### config.mk
export PLATFORM = asap7
export DESIGN_NAME = hazard_scoreboard
export DESIGN_NICKNAME = d
export VERILOG_FILES = /design/src/rtl/hazard_scoreboard.sv
export SDC_FILE = /design/constraint.sdc
export NUM_CORES = 1
export LEC_CHECK = 0
export ABC_AREA = 1
export BUFFER_PORTS_ARGS = -buffer_cell BUFx4_ASAP7_75t_R
export CORE_MARGIN = 1
export CORE_UTILIZATION = 55
export CORNER = BC
export DETAILED_ROUTE_END_ITERATION = 7
export GPL_TIMING_DRIVEN = 0
export PLACE_DENSITY = 0.86
export SETUP_SLACK_MARGIN = 50.0
export SLEW_MARGIN = 20
export SYNTH_ARGS = -nofsm -noshare
export SYNTH_HDL_FRONTEND = slang
export SYNTH_SLANG_ARGS = --single-unit
### constraint.sdc
# times in ps, capacitances in fF
create_clock -name clk -period 230 [get_ports clk]
set_clock_uncertainty 20 [all_clocks]
set_input_delay 11.5 -clock clk [delete_from_list [all_inputs] [get_ports clk]]
set_output_delay 11.5 -clock clk [all_outputs]
set_load 1 [all_outputs]
### src/rtl/hazard_scoreboard.sv
// ---------------------------------------------------------------------------
// hazard_scoreboard
//
// Purpose: tracks the destination/control fields of the EXE, MEM and WB
// pipeline stages, raises a combinational data hazard (stall IF/ID, insert
// a bubble) and runs a small memory-wait FSM that freezes the whole pipeline
// while a MEM-stage access is outstanding, giving up after MEM_TIMEOUT
// freeze cycles and latching a sticky timeout flag.
//
// Build option: define HAZ_FORWARD_EN when a forwarding unit is present.
//   defined   : only load-use (EXE load feeding an ID source) stalls;
//               wb_en_mem / wb_en_wb reflect the stage registers.
//   undefined : any ID source matching a writing EXE or MEM stage stalls;
//               wb_en_mem / wb_en_wb are tied low so the register file is
//               always selected.
//
// Ports:
//   clk                  clock, all state on rising edge
//   rst                  synchronous reset, active low
//   id_valid             ID instruction is real (not a bubble)
//   id_src1, id_src2     ID source registers; id_two_src qualifies id_src2
//   id_dst, id_wb_en,
//   id_mem_r_en,
//   id_mem_w_en          ID destination and control bits
//   mem_ready            MEM-stage access completes this cycle
//   hazard               stall IF/ID and bubble EXE
//   freeze               hold the entire pipeline
//   dst_mem, wb_en_mem   MEM stage tracking for forwarding
//   dst_wb,  wb_en_wb    WB stage tracking for forwarding
//   mem_timeout          sticky: a memory access was abandoned
// ---------------------------------------------------------------------------
module hazard_scoreboard #(
    parameter int MEM_TIMEOUT = 16
) (
    input  logic       clk,
    input  logic       rst,
    input  logic       id_valid,
    input  logic [3:0] id_src1,
    input  logic [3:0] id_src2,
    input  logic       id_two_src,
    input  logic [3:0] id_dst,
    input  logic       id_wb_en,
    input  logic       id_mem_r_en,
    input  logic       id_mem_w_en,
    input  logic       mem_ready,
    output logic       hazard,
    output logic       freeze,
    output logic [3:0] dst_mem,
    output logic [3:0] dst_wb,
    output logic       wb_en_mem,
    output logic       wb_en_wb,
    output logic       mem_timeout
);

    typedef struct packed {
        logic [3:0] dst;
        logic       wb_en;
        logic       mem_r_en;
        logic       mem_w_en;
    } stage_t;

    localparam stage_t BUBBLE = '{dst: 4'd0, wb_en: 1'b0, mem_r_en: 1'b0, mem_w_en: 1'b0};
    localparam logic [7:0] TIMEOUT_CNT = 8'(MEM_TIMEOUT);

    typedef enum logic {
        ST_IDLE,
        ST_WAIT
    } state_t;

    stage_t     exe_q, exe_d;
    stage_t     mem_q, mem_d;
    stage_t     wb_q,  wb_d;
    state_t     state_q, state_d;
    logic [7:0] cnt_q, cnt_d;
    logic       timeout_q, timeout_d;

    logic       hazard_c;
    logic       freeze_c;
    logic       mem_access;

    // Source-match terms; src2 only participates when it is really read.
    logic       exe_match;
    logic       mem_match;

    assign exe_match = (id_src1 == exe_q.dst) | (id_two_src & (id_src2 == exe_q.dst));
    assign mem_match = (id_src1 == mem_q.dst) | (id_two_src & (id_src2 == mem_q.dst));

    // Hazard is purely a function of ID and the stage registers, never of
    // freeze. Because the stage registers hold while frozen, a hazard that
    // persists through a freeze still yields only one bubble per advance.
    always_comb begin
        hazard_c = 1'b0;
`ifdef HAZ_FORWARD_EN
        hazard_c = id_valid & exe_q.mem_r_en & exe_match;
`else
        // WB matches are safe: the register file writes on the falling edge.
        hazard_c = id_valid & ((exe_q.wb_en & exe_match) | (mem_q.wb_en & mem_match));
`endif
    end

    // Memory wait FSM.
    assign mem_access = mem_q.mem_r_en | mem_q.mem_w_en;

    always_comb begin
        state_d   = state_q;
        cnt_d     = cnt_q;
        timeout_d = timeout_q;
        freeze_c  = 1'b0;
        case (state_q)
            ST_IDLE: begin
                // A ready-on-first-cycle access never freezes.
                freeze_c = mem_access & ~mem_ready;
                if (freeze_c) begin
                    state_d = ST_WAIT;
                    cnt_d   = 8'd1;
                end else begin
                    cnt_d = 8'd0;
                end
            end
            ST_WAIT: begin
                if (mem_ready) begin
                    state_d = ST_IDLE;
                    cnt_d   = 8'd0;
                end else if (cnt_q < TIMEOUT_CNT) begin
                    freeze_c = 1'b1;
                    cnt_d    = cnt_q + 8'd1;
                end else begin
                    // The IDLE cycle plus MEM_TIMEOUT-1 WAIT cycles have been
                    // spent frozen: abandon the access and let the pipe move.
                    timeout_d = 1'b1;
                    state_d   = ST_IDLE;
                    cnt_d     = 8'd0;
                end
            end
            default: begin
                state_d = ST_IDLE;
                cnt_d   = 8'd0;
            end
        endcase
    end

    // Stage register next values.
    always_comb begin
        exe_d = exe_q;
        mem_d = mem_q;
        wb_d  = wb_q;
        if (!freeze_c) begin
            if (id_valid && !hazard_c) begin
                exe_d.dst      = id_dst;
                exe_d.wb_en    = id_wb_en;
                exe_d.mem_r_en = id_mem_r_en;
                exe_d.mem_w_en = id_mem_w_en;
            end else begin
                exe_d = BUBBLE;
            end
            mem_d = exe_q;
            wb_d  = mem_q;
        end
    end

    // Reset wins over freeze and over any pending wait.
    always_ff @(posedge clk) begin
        if (!rst) begin
            exe_q     <= BUBBLE;
            mem_q     <= BUBBLE;
            wb_q      <= BUBBLE;
            state_q   <= ST_IDLE;
            cnt_q     <= 8'd0;
            timeout_q <= 1'b0;
        end else begin
            exe_q     <= exe_d;
            mem_q     <= mem_d;
            wb_q      <= wb_d;
            state_q   <= state_d;
            cnt_q     <= cnt_d;
            timeout_q <= timeout_d;
        end
    end

    assign hazard      = hazard_c;
    assign freeze      = freeze_c;
    assign dst_mem     = mem_q.dst;
    assign dst_wb      = wb_q.dst;
    assign mem_timeout = timeout_q;

`ifdef HAZ_FORWARD_EN
    assign wb_en_mem = mem_q.wb_en;
    assign wb_en_wb  = wb_q.wb_en;
`else
    assign wb_en_mem = 1'b0;
    assign wb_en_wb  = 1'b0;
`endif

    // WB memory-control bits (and WB write enable without forwarding) are
    // carried for completeness but have no consumer here.
    logic unused_wb_bits;
    assign unused_wb_bits = ^{wb_q.wb_en, wb_q.mem_r_en, wb_q.mem_w_en};

endmodule

Word-level counts from Yosys, hierarchy flattened
Cells that the tools add are included.
{ "op_classes": {"n_eq_ne": 4, "n_addsub": 1, "n_bitwise": 13, "order_cmp": 1, "mux": 10, "reduce_logical": 3} }
{ "ops": {"columns": ["cell", "count"], "rows": [
  ["equality test 4 bit", 4],
  ["2-to-1 mux 8 bit", 2],
  ["one-hot mux 8 bit (2 select lines)", 1],
  ["adder 8 x 1 -> 8 bit (second input constant)", 1],
  ["< comparator 8 x 5 -> 1 bit (second input constant)", 1],
  ["2-to-1 mux 7 bit", 1],
  ["AND 1 bit", 6],
  ["2-to-1 mux 1 bit", 4],
  ["OR 1 bit", 4],
  ["one-hot mux 1 bit (2 select lines)", 2],
  ["inverter 1 bit", 3],
  ["AND reduction 3 bit", 1],
  ["logical AND 1 bit", 1],
  ["zero test 1 bit", 1]
]} }
{ "totals": {"register_bits": 28, "output_inout_bits": 13, "elab_cells": 44} }

Longest topological paths before layout
Gate-level depths: netlist of the first run.
{ "logic_depth": {"ltp_word": 9, "mapped_depth": 8, "depth_no_buf": 7} }

Worst setup path after synthesis of the first run
Ideal clock, no wire load.
{ "synth_timing": {"path_kind": "reg-to-reg", "from": "register state_q", "to": "register wb_q, in the netlist dst_wb[0]", "slack_ps": 54.2, "path_stages_with_launch": 6, "t_arrival_ps": 140.8, "required_time_ps": 194.9, "period_less_slack_ps": 175.8, "path_cell_list": "DFFHQNx1 NOR2x1 NAND2x2 AND3x2 BUFx6f AO22x2"} }
{ "synth_via": {"elab_chain_len": 2} }
{ "synth_lines": {"columns": ["item", "line_no", "rtl"], "rows": [
  ["from (decl)", "73", "state_t state_q, state_d;"],
  ["from (signal assigned)", "174", "state_q <= state_d;"],
  ["inverter 1 bit", null, null],
  ["one-hot mux 1 bit (2 select lines) (*)", "109", "case (state_q)"],
  ["to (signal assigned)", "173", "wb_q <= wb_d;"],
  ["to (decl)", "72", "stage_t wb_q, wb_d;"]
]} }
Mark *: on every way between the ends. The rest lies on a longest branch, timed or not.
A chain may end at the register's enable or synchronous reset.

Worst setup path in the final report of the first run
{ "layout_timing": {"from": "register mem_q, in the netlist dst_mem[2]", "to": "output hazard"} }
{ "layout_via": {"elab_chain_len": 6} }
{ "layout_lines": {"columns": ["item", "line_no", "rtl"], "rows": [
  ["from (decl)", "71", "stage_t mem_q, mem_d;"],
  ["from (signal assigned)", "172", "mem_q <= mem_d;"],
  ["equality test 4 bit", "86", "assign mem_match = (id_src1 == mem_q.dst) | (id_two_src & (id_src2 == mem_q.dst));"],
  ["AND 1 bit", "86", null],
  ["OR 1 bit (*)", "86", null],
  ["AND 1 bit (*)", "97", "hazard_c = id_valid & ((exe_q.wb_en & exe_match) | (mem_q.wb_en & mem_match));"],
  ["OR 1 bit (*)", "97", null],
  ["AND 1 bit (*)", "97", null],
  ["to (decl)", "46", "output logic hazard,"]
]} }
Marked as above.

==> results of run 1 <==
==> logic make-up after synthesis <==
| family | Yosys count | synth area share |
|---|---|---|
| AND/OR/NAND/NOR | 42 | 0.204 |
| AO/OA/AOI/OAI | 27 | 0.163 |
| buffers and inverters | 37 | 0.108 |
| flip-flops | 28 | 0.398 |
| XOR/XNOR | 16 | 0.125 |
| other | 1 | 0.00213 |
==> power by group through the flow <==
stage	Clock [uW]	Sequential, uW	Combinational [uW]
after detailed placement	0	199	64.5
final	79.5	192	77.1
after global routing	83.3	193	79.7
after CTS	79.4	192	75.9
after global placement	0	199	63.7
after floorplan	0	199	43.7
==> final cells by class <==
cell class / count / area (sq um) / share of cell area
tap: 44 / 1.28 / 0.0454
clock inverter: 1 / 0.0729 / 0.00258
sequential: 28 / 8.16 / 0.289
buffer: 9 / 0.991 / 0.0351
tie: 5 / 0.219 / 0.00774
clock buffer: 3 / 0.219 / 0.00774
timing repair buffer: 63 / 5.74 / 0.203
multi-input combinational: 85 / 10.3 / 0.366
inverter: 28 / 1.24 / 0.0438
==> critical path, cell delays in order, from the launching register on <==
cell and delay, ps:
DFFHQNx1_ASAP7_75t_R 50, XOR2x2_ASAP7_75t_R 24, NAND3x1_ASAP7_75t_R 12, NOR2x1_ASAP7_75t_R 10
OAI21x1_ASAP7_75t_R 13, AOI21x1_ASAP7_75t_R 11, BUFx4f_ASAP7_75t_R 14
==> layer usage <==
| layer | vias to the layer above | wire length (um) | global-route usage |
|---|---|---|---|
| M7 | - | 0 | 0 |
| M4 | 28 | 26 | 0.0281 |
| M3 | 63 | 189 | 0.162 |
| M6 | 0 | 0 | 0 |
| M1 | 599 | - | - |
| M5 | 0 | 28 | 0.0406 |
| M2 | 746 | 132 | 0.121 |
==> final timing paths <==
path / startpoint / endpoint / slack, ps / depth (start not counted)
hold / removal: id_dst[2] / exe_q[5] / 5 / 6
setup reg to reg: exe_q[5] / exe_q[1] / 34 / 8
setup / recovery: dst_mem[2] / hazard / 26 / 6
hold reg to reg: dst_wb[2] / dst_wb[2] / 25 / 2
==> per-stage QoR <==
| step | std cells | power, uW | util |
|---|---|---|---|
| after floorplan | 155 | 242 | - |
| after global placement | 229 | 263 | 0.697 |
| after detailed placement | 229 | 264 | 0.697 |
| after CTS | 263 | 348 | 0.776 |
| after global routing | 266 | 356 | 0.787 |
| final | 266 | 349 | 0.787 |
==> flip-flops by register name, indices dropped and copies added, names as in the netlist <==
name	count
mem_q	3
exe_q	7
dst_mem	4
state_q	1
cnt_q	8
dst_wb	4
mem_timeout	1
==> synthesized netlist by cell type (all sizes together) <==
master,number
DFFHQN,28
INV,28
NAND2,23
XOR2,14
AO22,11
BUF,9
OAI21,9
NOR2,6
AND3,5
AND2,3
AO21,3
NAND3,3
OA21,3
XNOR2,2
AND4,1
AOI21,1
NOR3,1
TIELO,1
==> timing repair <==
action | CTS | global route
pin swaps | 14 | 15
endpoints found under the setup margin | 12 | 17
setup buffers | 3 | 1
hold endpoints to repair | 25 | 0
hold buffers | 27 | 0
gates resized for setup | 5 | 6
gates cloned | 0 | 2
==> metrics list, run 1 <==
* Initial Util: 0.571
- Kind of critical path: reg2out
- Area fraction of the dominant cell type after synthesis: 0.398
- Setup violations remaining at the end of the flow were counted as 0.
- Internal power comes to ~260 uW.
- The layout has 172 filler cells.
- Average routed wire per standard cell: 1.41 um
- Synth warnings: 1
- Data required time at the worst endpoint: 199 ps
* Netlist cell types: 24
- Largest voltage drop on the vdd net: between 4 and 5 mV
- Later-pin clock latency in the skew report: 39 ps
- In this run the power density over the cells is 12300 mW/mm^2.
* Sequential fraction of design power: 0.551
- The region available for standard cell placement spans 35.9 sq um.
* Via count: 1436
- CTS max path bufs: 2
- After routing, the total negative slack on setup checks comes to 0 ps.
- In the global route stage, overall resource usage came out at 0.0721.
- In the synthesized netlist, the number of instances is 151.
- Largest fanout on the critical path: 3
- During placement, the flow inserted port buffers numbering 30.
- Root Buffer: BUFx2_ASAP7_75t_R
* Portion of total power attributed to combinational logic: 0.221
- In this run, the number of DRC markers left after iteration 0 of detailed routing was 5.
- Kind of capture point of the worst setup path: output pin
- The area growth from synthesis to layout is 37.7%.
- Dividing the detail-routed via count by the number of cells gives 5.40.
- Setup slack on the critical path of the routed design comes to 25.5 ps.
* Overall die width: a little over 8 um
* Vias in the first global route: about 1500
* HPWL after DPL: about 270 um
- Of the total power, the share spent switching nets is 0.266.
* TritonCTS sink count: 28
- The worst setup path is launched from a register.
- Sw Pwr: 92.9 uW
- Top library cells by usage in the layout, fill and taps aside: BUFx2_ASAP7_75t_R (36), BUFx4_ASAP7_75t_R (29), DFFHQNx1_ASAP7_75t_R (28)
- 33 I/O pins were placed.
- Share of total power in the clock network: 0.228
- At the pin with the least slew margin, the transition time is 39.7 ps.
- Leakage: 0.0192 uW
- The floorplan step defined a die boundary enclosing 65.8 sq um.
* Clock tree from TritonCTS: done
- Cell row count: 22
* Hold Violations, Final: 0
* Number of maximum-capacitance constraint violations: 0
* Class of the tightest hold or removal check: in2reg
* Largest cells by area after synthesis: DFFHQNx1_ASAP7_75t_R (40%), XOR2x2_ASAP7_75t_R (11%), NAND2x1_ASAP7_75t_R (8.9%)
- Nets@finish: 243
- Total number of H-tree levels: 1
- STA puts the critical path data arrival time at 173 ps.
* Final RePlAce weighted congestion: 0.497
* Die span in y: 8.11 um
* Number of iterations in the first detailed-routing pass: 3
- Hold is met by 5.24 ps.
* Synth area leader: DFFHQNx1_ASAP7_75t_R
* Final cell area excluding filler cells: about 28 sq um
* Aggregate routed wire length: 376 um
- Counting flops and latches in the post-synthesis netlist gives 28.
- Clock tree synthesis inserted a total of 3 buffers.
- In this run the tightest slew margin relative to its limit is 0.876.
- Of the cells placed in the final design, the portion with a size suffix greater than 1 is 0.523.
- Minimum setup slack after placement: 45.5 ps
- The library cell used most frequently in the layout, excluding fill and tap cells, is BUFx2_ASAP7_75t_R.
* Max Fclk: 4890 MHz
- Wire length of the first global-routing pass: 611 um
* Pins Over Slew Limit: 0
* Tcrit/Tclk final: 0.889
- Entering global routing, the biggest net connects 17 pins.
- After detailed routing, the number of remaining DRC violations is 0.
* Period minus WS final: 204 ps
- Placed standard-cell area: 25.0 sq um
* Antenna-violating nets left: 0
* Post-Syn Area per Cell: 0.136 sq um
* Number of antenna diodes: 0
* Clock transition at the registers of the reported paths: about 36 ps
* Post-synthesis instance area: 20.5 sq um
- The flow ran to the end, and the final reports show no timing, DRC or antenna violations.
* Sequential element share of the synthesized area: 0.398
- After global routing the overflow that remains totals 0.
- Setup repair after global routing missed its margin: true
Power figures use the tool's default switching activity.
==> run 2, diff against run 1 <==
--- a/config.mk
+++ b/config.mk
@@ -8,11 +8,11 @@
 export ABC_AREA = 1
 export BUFFER_PORTS_ARGS = -buffer_cell BUFx4_ASAP7_75t_R
 export CORE_MARGIN = 1
-export CORE_UTILIZATION = 55
+export CORE_UTILIZATION = 50
 export CORNER = BC
 export DETAILED_ROUTE_END_ITERATION = 7
 export GPL_TIMING_DRIVEN = 0
-export PLACE_DENSITY = 0.86
+export PLACE_DENSITY = 0.8
 export SETUP_SLACK_MARGIN = 50.0
 export SLEW_MARGIN = 20
 export SYNTH_ARGS = -nofsm -noshare
==> run 2 against run 1 <==
Final area about the same. Largest power group unchanged. Critical path type unchanged. Sequential power about the same. First-iteration DRC count rose to 2.8 times the previous value. Wire length down 3.5%. Flip-flop and latch count unchanged. Register-to-register slack improved by 3 ps. Critical endpoint unchanged. Maximum frequency grew 0.62%. Largest cell class unchanged. Combinational power grew 0.5%. Highest routed layer unchanged.
==> metrics list, run 2 (synthesis results as in run 1) <==
* Status: finished clean (unchanged)
- Worst path cell trace: XOR2x2 > NAND2x1 > NOR2x1 > OAI21x1 > AOI21x1 > BUFx4f (was XOR2x2 > NAND3x1 > NOR2x1 > OAI21x1 > AOI21x1 > BUFx4f)
- Hold Violations, Final: 0 (unchanged)
* M3 routed WL: 185 um (was 189 um)
- Root Buffer: BUFx2_ASAP7_75t_R (unchanged)
- The worst-path cell with the longest stage delay was DFFHQNx1_ASAP7_75t_R (unchanged).
* Crit-path leading delay family: flip-flops (unchanged)
- Area taken by multi-input logic gates: 10.3 sq um (unchanged)
- The register-to-register setup slack is 37 ps (was 34 ps).
- The area added between synthesis and finish is 37.6% (was 37.7%).
- Initial Util: 0.519 (was 0.571)
- The final estimated routing congestion in global placement was 0.479 (was 0.497).
- The die boundary height is 8.41 um (was 8.11 um).
- The CTS clock-pin slew for the worst setup and hold paths is 33 ps (was 36 ps).
* Filler cell count: 173 (was 172)
- The via count of the first global-routing pass came to 1459 (was 1541).
- The final-layout setup total negative slack came to 0 ps (unchanged).
- The count of pins on the block boundary is 33 (unchanged).
- The signal arrival time at the worst endpoint came to 172 ps (was 173 ps).
- The post-DP HPWL came to 263 um (was 269 um).
* Number of failing setup endpoints in the final timing report: 0 (unchanged)
* Max Fclk: 4920 MHz (was 4890 MHz)
- Fraction of final layout cells sized beyond drive strength 1: 0.516 (was 0.523)
* Start point of the worst min-delay path: id_valid (was id_dst[2])
- The worst min-delay path class was in2reg (unchanged).
- Top library cells by usage in the layout, fill and taps aside: BUFx2_ASAP7_75t_R (35), BUFx4_ASAP7_75t_R (29), INVx1_ASAP7_75t_R (28), DFFHQNx1_ASAP7_75t_R (28), NAND2x1_ASAP7_75t_R (21) (was BUFx2_ASAP7_75t_R (36), BUFx4_ASAP7_75t_R (29), DFFHQNx1_ASAP7_75t_R (28)).
- Largest incremental delay on the critical path: 49 ps (was 50 ps)
- Origin of the critical flop-to-flop path: dst_mem[1] (was exe_q[5])
* Tcrit/Tclk final: 0.884 (was 0.889)
- Flip-flop and latch area: 8.16 sq um (unchanged)
* Worst path buffer plus inverter count: 1 (unchanged)
- Number of antenna diodes: 0 (unchanged)
- Die area: 70.7 sq um (was 65.8 sq um)
* TritonCTS sink count: 28 (unchanged)
- The post-detailed-route count of antenna-violating nets is 0 (unchanged).
- The number of detailed-route iterations in the first pass is 4 (was 3).
* Remaining DRCs: 0 (unchanged)
- The capturing element type of the critical path is an output pin (unchanged).
* Average routed wire per standard cell: 1.36 um (was 1.41 um)
- Reg-to-reg endpoint: exe_q[1] (unchanged)
- The maximum ir drop on the vdd rail was 4.00 mV (was 4.29 mV).
- The routed wire length on M4 came to 25 um (was 26 um).
* Number of vias per cell after detailed routing: 5.14 (was 5.40)
* Data required time at the worst endpoint: 199 ps (about the same)
- The number of I/O port buffers is 30 (unchanged).
* Total GRT Usage: 0.0659 (was 0.0721)
- The slew at the pin with the worst max-slew slack is 39.9 ps (was 39.7 ps).
* Largest fanout on the critical path: 3 (unchanged)
- Nature of the critical path startpoint: register (unchanged)
- The wire length reported by the detailed router came to 363 um (was 376 um).
* Nets@finish: 243 (unchanged)
* Maximum number of pins on one net before global-route repair: 15 (was 17)
- The source of the critical timing path is exe_q[5] (was dst_mem[2]).
- CTS max path bufs: 2 (unchanged)
- The relative max-transition margin is 0.875 (was 0.876).
- Largest regs: cnt_q x8, exe_q x7 (unchanged).
- The count of pins over their slew limit was 0 (unchanged).
- Cell row count: 23 (was 22)
* Setup repair after global routing missed its margin: true (unchanged)
* Period minus WS final: 203 ps (was 204 ps)
- Total number of H-tree levels: 1 (unchanged)
* Clock tree from TritonCTS: done (unchanged)
- The length in cells of the worst reg-to-reg path came to 8 (unchanged).
- Number of stages on the worst hold path: 4 (was 6)
- The insertion delay of the later-clocked pin in the worst-skew pair was 37 ps (was 39 ps).
- The leading cell type in the layout, fill and taps excluded is BUFx2_ASAP7_75t_R (unchanged).
- The clock buffer count from CTS is 3 (unchanged).
- Register with the most flip-flops: cnt_q (unchanged)
* Hold Crit Endpoint: exe_q[2] (was exe_q[5])
- Cell Pwr Density: 12000 mW/mm^2 (was 12300 mW/mm^2)
* Total core area: 39.6 sq um (was 35.9 sq um)
* Starting DRC count in detailed routing: 14 (was 5)
* Number of flip-flops in the largest register: 8 (unchanged)
* Overall die width: 8.41 um (was 8.11 um)
- Leakage: 0.0191 uW (was 0.0192 uW)
- The smallest hold slack was 0.990 ps (was 5.24 ps).
* Number of maximum-capacitance constraint violations: 0 (unchanged)
- Wire length of the first global-routing pass: 581 um (was 611 um)
- Wl on M2: 132 um (unchanged)
- The classification of the worst setup path was reg2out (unchanged).
* Overflow left after global routing: 0 (unchanged)
- The total number of vias came to 1372 (was 1436).
run 2: changes by cell type in the layout (fill, tap and decap cells not counted):
cell	delta
INVx3_ASAP7_75t_R	-1
INVx1_ASAP7_75t_R	+1
BUFx2_ASAP7_75t_R	-1
INVx2_ASAP7_75t_R	-1
BUFx3_ASAP7_75t_R	+1
run 2: area by class of cell:
cell class	count	share of cell area
clock buffers	3	0.00774
multi-input cells	85	0.366
inverters	28	0.0433
plain buffers	9	0.0351
flip-flops and latches	28	0.289
tie cells	5	0.00774
repair buffers	63	0.204
well taps	46	0.0475
run 2: worst max-delay path by stage:
stage                endpoint  slack [ps]  depth (start not counted)
floorplan           dst_wb[0]          54                          5
finish                 hazard          27                          6
CTS                    hazard          27                          6
detailed placement  dst_wb[2]          44                          5
global placement    dst_wb[2]          47                          5
global route           hazard          21                          6
run 2: report_power, final:
part | leakage (uW) | switching, uW | internal (uW) | total [uW]
Sequential | 0.00455 | 3.71 | 188 | 192
Clock | 0.000130 | 51.9 | 18.0 | 69.9
Combinational | 0.0144 | 30.5 | 47.0 | 77.5
Total | 0.0191 | 86.1 | 253 | 340
run 2: what timing repair did:
item / CTS / global route
hold buffers: 26 / 0
cloned: 0 / 2
endpoints found under the hold margin: 23 / 0
endpoints found under the setup margin: 12 / 18
setup buffers: 2 / 3
resized for setup: 5 / 5
pin swaps: 11 / 10
run 2: layer usage:
| metal | part of all wire | up-vias | GRT usage |
|---|---|---|---|
| M5 | 0.052 | 0 | 0.0302 |
| M7 | 0 | - | 0 |
| M4 | 0.069 | 19 | 0.0210 |
| M2 | 0.36 | 699 | 0.119 |
| M6 | 0 | 0 | 0 |
| M1 | - | 598 | - |
| M3 | 0.51 | 56 | 0.149 |
run 2: metrics by stage:
| step | area (sq um) | power [uW] | instances | util | setup slack, ps |
|---|---|---|---|---|---|
| after floorplan | 20.7 | 242 | 155 | - | 54.2 |
| final | 28.3 | 340 | 267 | 0.714 | 26.8 |
| after global placement | 25.1 | 263 | 231 | 0.634 | 46.5 |
| after CTS | 27.7 | 339 | 262 | 0.700 | 26.8 |
| after global routing | 28.3 | 348 | 267 | 0.714 | 20.6 |
| after detailed placement | 25.1 | 263 | 231 | 0.634 | 44.1 |
run 2: worst reg2reg max path, stage by stage, from the launching register on:
cell and delay (ps):
DFFHQNx1_ASAP7_75t_R 49, XOR2x2_ASAP7_75t_R 24, NAND3x1_ASAP7_75t_R 12, NOR2x1_ASAP7_75t_R 10, OAI21x1_ASAP7_75t_R 13, BUFx3_ASAP7_75t_R 16, BUFx6f_ASAP7_75t_R 12, NAND3x2_ASAP7_75t_R 14
OAI21x1_ASAP7_75t_R 14
